===== config.mk =====
export PLATFORM = ihp-sg13g2
export DESIGN_NAME = bin_to_bcd_flat
export DESIGN_NICKNAME = d
export VERILOG_FILES = /design/src/rtl/bin_to_bcd_if.sv /design/src/rtl/bin_to_bcd.sv /design/src/flat_wrapper.sv
export SDC_FILE = /design/constraint.sdc
export NUM_CORES = 1
export LEC_CHECK = 0
export BUFFER_PORTS_ARGS = -buffer_cell sg13g2_buf_2
export CAP_MARGIN = 20
export CORE_UTILIZATION = 45
export DETAILED_ROUTE_END_ITERATION = 16
export PLACE_DENSITY_LB_ADDON = 0.08
export SLEW_MARGIN = 10
export SYNTH_ARGS = -nofsm -noshare
export SYNTH_HDL_FRONTEND = slang
export SYNTH_SLANG_ARGS = --single-unit

===== constraint.sdc =====
create_clock -name clk -period 1.7 [get_ports clk]
set_input_delay 0.34 -clock clk [delete_from_list [all_inputs] [get_ports clk]]
set_output_delay 0.34 -clock clk [all_outputs]
set_load 0.02 [all_outputs]

===== src/rtl/bin_to_bcd_if.sv =====
// rtl/bin_to_bcd_if.sv - start/busy/done handshake bundle between a binary producer and the BCD converter
//
// Signals:
//   start  producer -> converter  conversion request
//   bin    producer -> converter  unsigned binary value, sampled on the accepting edge
//   busy   converter -> producer  conversion in progress
//   done   converter -> producer  one-cycle pulse when bcd/ovf update
//   bcd    converter -> producer  packed BCD digits, digit 0 in bcd[3:0]
//   ovf    converter -> producer  last converted value exceeded 10^DIGITS-1
interface bin_to_bcd_if #(
    parameter int WIDTH  = 14,
    parameter int DIGITS = 4
);
    logic                  start;
    logic [WIDTH-1:0]      bin;
    logic                  busy;
    logic                  done;
    logic [4*DIGITS-1:0]   bcd;
    logic                  ovf;

    modport master (
        output start,
        output bin,
        input  busy,
        input  done,
        input  bcd,
        input  ovf
    );

    modport slave (
        input  start,
        input  bin,
        output busy,
        output done,
        output bcd,
        output ovf
    );
endinterface


===== src/rtl/bin_to_bcd.sv =====
// rtl/bin_to_bcd.sv - sequential double-dabble binary to packed BCD converter, one input bit per clock
//
// Ports:
//   clk    rising-edge clock
//   rst_n  asynchronous active-low reset
//   bus    bin_to_bcd_if.slave: start/bin in, busy/done/bcd/ovf out (all outputs registered)
//
// A conversion takes WIDTH shift cycles. bcd/ovf hold their previous values until the
// done edge; values above 10^DIGITS-1 saturate the display to all nines and raise ovf.
module bin_to_bcd #(
    parameter int WIDTH  = 14,
    parameter int DIGITS = 4
) (
    input  logic          clk,
    input  logic          rst_n,
    bin_to_bcd_if.slave   bus
);
    localparam int CW = $clog2(WIDTH + 1);
    localparam int BW = 4 * DIGITS;

    function automatic logic [63:0] max_val(input int d);
        logic [63:0] v;
        v = 64'd1;
        for (int i = 0; i < d; i++) begin
            v = v * 64'd10;
        end
        return v - 64'd1;
    endfunction

    localparam logic [63:0]   MAX_VAL = max_val(DIGITS);
    localparam logic [BW-1:0] ALL_NINES = {DIGITS{4'h9}};

    typedef enum logic {
        IDLE,
        SHIFT
    } state_t;

    state_t           state;
    logic [WIDTH-1:0] binreg;
    logic [BW-1:0]    scratch;
    logic [CW-1:0]    cnt;
    logic             ovf_pending;

    logic             busy_r;
    logic             done_r;
    logic [BW-1:0]    bcd_r;
    logic             ovf_r;

    logic [BW-1:0]    adj;
    logic [BW-1:0]    shifted;

    // Add-3 on nibbles >= 5 so the following left shift carries correctly into the
    // next decimal digit; the top scratch bit falls off and is covered by saturation.
    always_comb begin
        adj = scratch;
        for (int k = 0; k < DIGITS; k++) begin
            if (scratch[4*k +: 4] >= 4'd5) begin
                adj[4*k +: 4] = scratch[4*k +: 4] + 4'd3;
            end
        end
        shifted = {adj[BW-2:0], binreg[WIDTH-1]};
    end

    always_ff @(posedge clk or negedge rst_n) begin
        if (!rst_n) begin
            state       <= IDLE;
            binreg      <= '0;
            scratch     <= '0;
            cnt         <= '0;
            ovf_pending <= 1'b0;
            busy_r      <= 1'b0;
            done_r      <= 1'b0;
            bcd_r       <= '0;
            ovf_r       <= 1'b0;
        end else begin
            done_r <= 1'b0;
            case (state)
                IDLE: begin
                    if (bus.start) begin
                        binreg      <= bus.bin;
                        scratch     <= '0;
                        cnt         <= CW'(WIDTH);
                        ovf_pending <= (64'(bus.bin) > MAX_VAL);
                        busy_r      <= 1'b1;
                        state       <= SHIFT;
                    end
                end
                SHIFT: begin
                    scratch <= shifted;
                    binreg  <= {binreg[WIDTH-2:0], 1'b0};
                    cnt     <= cnt - CW'(1);
                    if (cnt == CW'(1)) begin
                        bcd_r  <= ovf_pending ? ALL_NINES : shifted;
                        ovf_r  <= ovf_pending;
                        done_r <= 1'b1;
                        busy_r <= 1'b0;
                        state  <= IDLE;
                    end
                end
                default: state <= IDLE;
            endcase
        end
    end

    assign bus.busy = busy_r;
    assign bus.done = done_r;
    assign bus.bcd  = bcd_r;
    assign bus.ovf  = ovf_r;
endmodule


===== src/flat_wrapper.sv =====
// flat-port wrapper written by rule: the top's interface ports become plain ports
module bin_to_bcd_flat 
#(
    parameter int WIDTH  = 14,
    parameter int DIGITS = 4
)
  (clk, rst_n, bus_start, bus_bin, bus_busy, bus_done, bus_bcd, bus_ovf);
  bin_to_bcd_if #(.WIDTH(WIDTH), .DIGITS(DIGITS)) bus_i ();
  input  logic clk;
  input  logic rst_n;
  input wire logic [$bits(bus_i.start)-1:0] bus_start;
  input wire logic [$bits(bus_i.bin)-1:0] bus_bin;
  output wire logic [$bits(bus_i.busy)-1:0] bus_busy;
  output wire logic [$bits(bus_i.done)-1:0] bus_done;
  output wire logic [$bits(bus_i.bcd)-1:0] bus_bcd;
  output wire logic [$bits(bus_i.ovf)-1:0] bus_ovf;
  assign bus_i.start = bus_start;
  assign bus_i.bin = bus_bin;
  assign bus_busy = bus_i.busy;
  assign bus_done = bus_i.done;
  assign bus_bcd = bus_i.bcd;
  assign bus_ovf = bus_i.ovf;
  bin_to_bcd #(.WIDTH(WIDTH), .DIGITS(DIGITS)) u_core (.clk(clk), .rst_n(rst_n), .bus(bus_i));
endmodule

==> metrics.csv, run 1 <==
metric,value,unit
status,finished clean,
PwrDens,836,mW/mm²
RSZ-0062 raised after global routing,false,
placed insts,353,
worst setup path end,u_core.binreg[1],
initial core utilization,0.461,
first-pass GRT wire length,13.4,mm
GR Overflow Total,0,
post-synth top area cell,dfrbpq_1,
Longest Clk Path Bufs,2,
vias per std cell,5.90,
worst min-delay path category,reg2reg,
leading post-synthesis cells by cell area,"dfrbpq_1 (55%), o21ai_1 (10%), a21oi_1 (6.9%), nand2_1 (6.2%), nor2b_1 (3.9%)",
Die Y,139,µm
wire per inst,21.8,µm
routability cong.,0.481,
diode count,0,
Detail Route Antenna Nets,0,
CTS Buf Count,9,
I/O pin cnt,36,
"FF+latch count, synth",55,
DR DRC count,0,
Detailed Place HPWL,6.09,mm
# rows,27,
r2r endpoint,u_core.binreg[1],
Worst Tran Pin Value,0.274,ns
largest net degree at the start of global routing,9,
Synth top area share,0.552,
PostCTS Resize Cnt,0,
Pins Over Slew Limit,0,
"commonest non-fill, non-tap cells in the layout","dfrbpq_1 (55), o21ai_1 (54), nand2_1 (42)",
reg2reg path depth,6,
WP data required,1.80,ns
CTS sink cnt,55,
RR Startpoint,u_core.state,
mapped cell area,0.00488,mm²
setup repair bufs after CTS,0,
die width,139,µm
r2r setup slk,0.54,ns
minimum clock period,1.16,ns
vias,2143,
worst skew pair latency,0.23,ns
hold bufs inserted after CTS,0,
Max VDD drop,13.9,mV
number of global-route vias before repair,2307,
Final #Nets,381,
"Avg Cell Area, Syn",16.2,µm²
full die area,0.0194,mm²
endpoints failing setup,0,
Max-Cap Viols,0,
layout cell share with drive strength beyond 1,0.129,
clock-pin slew on the worst setup and hold paths,0.05,ns
Leak Pwr,344,nW
Pre-antenna DRT Iters,4,
Peak Freq,866,MHz
setup TNS,0,ns
final hold violations,0,
critical path class,reg2reg,
Worst Setup SP,u_core.state,
"worst slack, placed",0.546,ns
DR iter-0 viols,91,
"Distinct cells, synth",24,
"most common cell after layout, fill and taps aside",dfrbpq_1,
CTS tree,built,
WL final,7.90,mm
port bufs,35,
YS warnings,1,
GRT Total Usage,0.0594,
CP arrival,1.26,ns
Area Overhead vs Synth,10.9,%
Root Buffer,buf_4,
crit end category,flop,
final setup margin,0.545,ns
initial antenna violation count,0,
Worst Setup Start Kind,flop,
worst-path maximum fanout,8,
max-fanout violation count,0,
Core ar.,0.0106,mm²
Layout Skew,0.00662,ns
H-tree levels,3,
Synth Instances,302,
relative slew slack,0.891,
post-synthesis sequential area ratio,0.552,
TAP cells,0,
Tcrit/Tclk final,0.680,
Synthesized Nets,319,
Non-Filler Instances,363,
-- report_power, final --
| group | internal, mW | switching, mW |
|---|---|---|
| Sequential | 2.49 | 0.255 |
| Clock | 0.197 | 0.264 |
| Combinational | 0.578 | 0.734 |
-- routing by layer --
layer,vias to the layer above,global-route usage,wire length (µm),part of all wire
Metal1,1176,-,-,-
Metal5,-,0,0,0
Metal4,0,0,42,0.0053
Metal2,955,0.142,4080,0.52
Metal3,12,0.101,3770,0.48
-- cells in the mapped netlist --
cell and n:
buf_4 3, xnor2_1 3, mux2_1 6, o21ai_1 54
or2_1 3, buf_1 15, a21o_1 1, nor3_1 12
buf_8 1, nor2b_1 21, nand2b_1 4, and2_1 3
a21oi_1 37, nand2_1 42, inv_2 1, dfrbpq_1 55
inv_1 16, nand3_1 1, nand4_1 1, nor4_1 1
nor2_1 14, nor2_2 1, buf_2 1, nand3b_1 6
-- area by class of cell --
type	instances	area (µm²)
fillers	623	5170
clock inverters	1	5.44
inverters	17	94.3
flip-flops and latches	55	2690
repair buffers	71	581
multi-input cells	210	1910
clock buffers	9	131
-- stage by stage --
step | total power, mW | util | hold slack (ns) | cell area, µm²
2_1_floorplan | 3.68 | - | 0.260 | 4880
3_3_place_gp | 4.08 | 0.498 | 0.272 | 5270
3_5_place_dp | 4.10 | 0.498 | 0.277 | 5270
4_1_cts | 4.56 | 0.511 | 0.280 | 5410
5_1_grt | 4.82 | 0.511 | 0.273 | 5410
6_report | 4.52 | 0.511 | 0.286 | 5410
-- flip-flops by register name (all words and copies together), names as in the netlist, 4 cells and up --
| name | cells |
|---|---|
| u_core.binreg | 14 |
| u_core.bus.bcd | 16 |
| u_core.cnt | 4 |
| u_core.scratch | 16 |
-- worst max-delay path, cell delays in order, from the launching register on --
cell and delay (ns):
dfrbpq_1 0.26, buf_1 0.17, buf_1 0.17, buf_1 0.14, buf_1 0.17, nand2_1 0.08
o21ai_1 0.04
-- kinds of logic after synthesis --
| group | after synthesis | share of synthesized area |
|---|---|---|
| AND/OR/NAND/NOR | 109 | 0.187 |
| flip-flops | 55 | 0.552 |
| XOR/XNOR | 3 | 0.00893 |
| buffers and inverters | 37 | 0.0573 |
| AO/OA/AOI/OAI | 92 | 0.172 |
| multiplexers | 6 | 0.0223 |
-- worst min path at each step --
stage                       from           endpoint  slack (ns)  cells after the start
4_1_cts               bus_bin[0]   u_core.binreg[0]        0.28                      3
3_3_place_gp   u_core.bus.bcd[1]  u_core.bus.bcd[1]        0.27                      2
6_report       u_core.bus.bcd[9]  u_core.bus.bcd[9]        0.29                      2
3_5_place_dp    u_core.binreg[8]   u_core.binreg[9]        0.28                      2
5_1_grt               bus_bin[0]   u_core.binreg[0]        0.27                      3
2_1_floorplan      u_core.cnt[3]      u_core.cnt[3]        0.26                      1
Power figures use the tool's default switching activity.
==> run 2: changes to the inputs <==
==> constraint.sdc (replaced) <==
create_clock -name clk -period 1 [get_ports clk]
set_input_delay 0.2 -clock clk [delete_from_list [all_inputs] [get_ports clk]]
set_output_delay 0.2 -clock clk [all_outputs]
set_load 0.02 [all_outputs]
==> metrics.csv, run 2 (same netlist as run 1, synthesis figures left out) <==
metric,value,unit
status,finished clean,
Pins Over Slew Limit,0,
port bufs,35,
Util after Layout,0.523,
max-fanout violation count,0,
Combinational Power Share,0.306,
Leak Pwr,339,nW
clock network power share,0.101,
Final #Nets,388,
relative slew slack,0.909,
Hold Startpoint,bus_bin[0],
Detail Route Antenna Nets,0,
Hold Path Depth,3,
minimum clock period,0.921,ns
crit end category,flop,
PwrDens,1410,mW/mm²
final hold slack,0.140,ns
Layout Skew,0.00556,ns
full die area,0.0194,mm²
Worst Setup SP,u_core.cnt[2],
Longest Clk Path Bufs,2,
diode count,0,
WP data required,1.12,ns
Worst Tran Pin Value,0.229,ns
initial core utilization,0.461,
first-pass GRT wire length,13.6,mm
Worst Setup Start Kind,flop,
CP arrival,1.04,ns
reg2reg path depth,5,
die width,139,µm
total power draw,7.83,mW
initial antenna violation count,0,
routability cong.,0.494,
worst min-delay path category,in2reg,
worst skew pair latency,0.23,ns
r2r endpoint,u_core.bus.ovf,
Max VDD drop,12.9,mV
# rows,27,
TAP cells,0,
final hold violations,0,
vias per std cell,5.79,
CTS tree,built,
Detailed Place HPWL,6.30,mm
Die Y,139,µm
Placed Area,0.00539,mm²
CTS Buf Count,9,
I/O pin cnt,36,
WL final,8.23,mm
layout cell share with drive strength beyond 1,0.165,
DR iter-0 viols,107,
Peak Freq,1090,MHz
Pint,5.66,mW
Core ar.,0.0106,mm²
H-tree levels,3,
DR DRC count,0,
Psw,2.18,mW
switching fraction of total power,0.278,
Hold EP,u_core.binreg[0],
endpoints failing setup,0,
"commonest non-fill, non-tap cells in the layout","dfrbpq_1 (55), o21ai_1 (54), buf_2 (44)",
Flop pwr share,0.593,
vias,2142,
Area Overhead vs Synth,13.5,%
GR Overflow Total,0,
worst-path maximum fanout,7,
hold bufs inserted after CTS,0,
number of global-route vias before repair,2294,
GRT Total Usage,0.0613,
final instance area,0.00554,mm²
"most common cell after layout, fill and taps aside",dfrbpq_1,
RR Startpoint,u_core.cnt[2],
Tcrit/Tclk final,0.921,
"worst slack, placed",0.0825,ns
critical path class,reg2reg,
wire per inst,22.2,µm
Pre-antenna DRT Iters,4,
largest net degree at the start of global routing,9,
Root Buffer,buf_4,
r2r setup slk,0.08,ns
clock-pin slew on the worst setup and hold paths,0.05,ns
Max-Cap Viols,0,
CTS sink cnt,55,
final setup margin,0.0794,ns
==> run 2: cell count changes in the layout (fill, tap and decap cells not counted), sizes merged <==
cell,delta
buf,+7
==> run 2: critical path, cell delays in order (launching register included) <==
cell,delay [ns]
dfrbpq_1,0.19
inv_1,0.06
nand4_1,0.15
buf_4,0.13
buf_1,0.13
mux2_1,0.15
==> run 2: metal layers <==
layer / vias to the layer above / wire length, µm / GRT usage
Metal2: 923 / 4280 / 0.149
Metal4: 0 / 125 / 0.000965
Metal1: 1192 / - / -
Metal3: 27 / 3830 / 0.101
Metal5: - / 0 / 0
==> run 2: how the worst max path moves through the flow <==
stage | end | slack [ns] | cells after the start
5_1_grt | u_core.scratch[12] | -0.004 | 6
3_5_place_dp | u_core.binreg[8] | 0.08 | 5
2_1_floorplan | u_core.bus.bcd[1] | 0.14 | 6
6_report | u_core.bus.ovf | 0.08 | 5
3_3_place_gp | u_core.binreg[8] | 0.06 | 5
4_1_cts | u_core.binreg[8] | 0.06 | 5
==> run 2: per-stage QoR <==
stage                     TNS (ns)  std cells
after floorplan                  0        302
after global placement           0        360
after detailed placement         0        360
after CTS                        0        370
after global routing      -0.00373        370
final                            0        370
==> run 2: cell type report <==
cell class                      instances  area, µm²
Inverter                               17       94.3
Clock buffer                            9        131
Clock inverter                          1       5.44
Sequential cell                        55       2690
Timing Repair Buffer                   78        700
Fill cell                             621       5040
Multi-Input combinational cell        210       1910
==> run 2: timing repair <==
| item | 4_1_cts | 5_1_grt |
|---|---|---|
| setup buffers | 0 | 0 |
| gates resized for setup | 0 | 2 |
| setup endpoints to repair | 0 | 17 |
==> run 2: power by group through the flow <==
stage,Sequential (mW),Combinational (mW),Clock [mW]
final,4.65,2.40,0.789
after global routing,4.73,2.71,0.891
after CTS,4.65,2.43,0.821
after detailed placement,4.69,2.41,0
after global placement,4.67,2.39,0
after floorplan,4.77,1.49,0
==> run 3: changes to the inputs <==
--- a/config.mk
+++ b/config.mk
@@ -5,10 +5,12 @@
 export SDC_FILE = /design/constraint.sdc
 export NUM_CORES = 1
 export LEC_CHECK = 0
+export ABC_AREA = 0
 export BUFFER_PORTS_ARGS = -buffer_cell sg13g2_buf_2
 export CAP_MARGIN = 20
 export CORE_UTILIZATION = 45
 export DETAILED_ROUTE_END_ITERATION = 16
+export GPL_TIMING_DRIVEN = 0
 export PLACE_DENSITY_LB_ADDON = 0.08
 export SLEW_MARGIN = 10
 export SYNTH_ARGS = -nofsm -noshare
==> metrics.csv, run 3 (same netlist as run 1, synthesis figures left out) <==
metric,value,unit
CP arrival,1.08,ns
CTS tree,built,
"commonest non-fill, non-tap cells in the layout","o21ai_1 (54), dfrbpq_1 (52), nand2_1 (42)",
Max VDD drop,7.87,mV
Worst Setup Start Kind,flop,
crit end category,flop,
die width,139,µm
Core ar.,0.0106,mm²
worst-path maximum fanout,8,
Final #Nets,397,
first-pass GRT wire length,15.0,mm
H-tree levels,3,
reg2reg path depth,7,
minimum clock period,0.969,ns
worst skew pair latency,0.24,ns
RSZ-0062 raised after global routing,true,
hold bufs inserted after CTS,0,
CTS sink cnt,55,
TAP cells,0,
critical path class,reg2reg,
Peak Freq,1030,MHz
wire length on Metal2,4.85,mm
relative slew slack,0.904,
# rows,27,
Longest Clk Path Bufs,2,
vias per std cell,5.95,
Max-Cap Viols,0,
I/O pin cnt,36,
"most common cell after layout, fill and taps aside",o21ai_1,
total power draw,8.10,mW
DR iter-0 viols,131,
Detailed Place HPWL,6.89,mm
setup TNS,0,ns
routability cong.,0.481,
endpoints failing setup,0,
initial antenna violation count,0,
final hold violations,0,
clock-pin slew on the worst setup and hold paths,0.05,ns
diode count,0,
Pre-antenna DRT Iters,4,
Tcrit/Tclk final,0.969,
DR DRC count,0,
wire per inst,24.6,µm
Area Overhead vs Synth,17.6,%
Layout Skew,0.00532,ns
Die Y,139,µm
port bufs,34,
initial core utilization,0.461,
Leak Pwr,330,nW
worst min-delay path category,in2reg,
WL final,9.34,mm
PwrDens,1410,mW/mm²
Metal3 WL,4.41,mm
largest net degree at the start of global routing,9,
full die area,0.0194,mm²
GR Overflow Total,0,
layout cell share with drive strength beyond 1,0.182,
GRT Total Usage,0.0683,
vias,2255,
Detail Route Antenna Nets,0,
Hold Path Depth,3,
WP data required,1.11,ns
max-fanout violation count,0,
Metal4 WL,81,µm
number of global-route vias before repair,2364,
status,finished clean,
CTS Buf Count,9,
Root Buffer,buf_4,
Pins Over Slew Limit,0,
Worst Tran Pin Value,0.242,ns
## run 3: path summary, 6_finish.rpt
path / end / startpoint / slack, ns
min reg2reg: u_core.bus.bcd[5] / u_core.bus.bcd[5] / 0.28
max in group asynchronous: u_core.scratch[3] / rst_n / 0.42
max: u_core.bus.bcd[9] / u_core.cnt[1] / 0.03
max reg2reg: u_core.bus.bcd[9] / u_core.cnt[1] / 0.03
min in group asynchronous: u_core.cnt[3] / rst_n / 0.44
min: u_core.binreg[0] / bus_bin[0] / 0.13
## run 3: critical path, cell delays in order (launching register included)
cell and delay (ns):
dfrbpq_2 0.20, nor2_2 0.05, nand4_1 0.11, buf_4 0.11, buf_16 0.08, or2_1 0.11
buf_8 0.09, o21ai_1 0.08
## run 3: stage by stage
stage | setup WS [ns] | utilization | hold WS, ns | cell area [µm²] | std cells
5_1_grt | -0.0559 | 0.542 | 0.129 | 5740 | 379
3_5_place_dp | -0.259 | 0.509 | 0.275 | 5390 | 364
4_1_cts | 0.000686 | 0.536 | 0.130 | 5670 | 378
6_report | 0.0314 | 0.542 | 0.130 | 5740 | 379
2_1_floorplan | 0.140 | - | 0.260 | 4880 | 302
3_3_place_gp | -0.155 | 0.490 | 0.271 | 5190 | 336
## run 3: timing repair
action | CTS | global route
pin swaps | 7 | 5
endpoints found under the setup margin | 37 | 35
setup buffers | 4 | 2
gates resized for setup | 21 | 14
## run 3: final cells by class
| cell class | count | area [µm²] |
|---|---|---|
| clock inverter | 1 | 5.44 |
| inverter | 17 | 96.2 |
| buffer | 19 | 181 |
| sequential | 55 | 2700 |
| timing repair buffer | 68 | 688 |
| clock buffer | 9 | 131 |
| multi-input combinational | 210 | 1940 |
| fill | 615 | 4840 |
## run 3: metal layers
layer / vias to the layer above / part of all wire / global-route usage
Metal1: 1210 / - / -
Metal4: 0 / 0.0087 / 0
Metal3: 22 / 0.47 / 0.115
Metal2: 1023 / 0.52 / 0.164
Metal5: - / 0 / 0
## run 3: where the power goes
group          switching (mW)  total [mW]  internal [mW]
Clock                   0.467       0.802          0.335
Combinational            1.43        2.63           1.20
Sequential              0.412        4.67           4.26
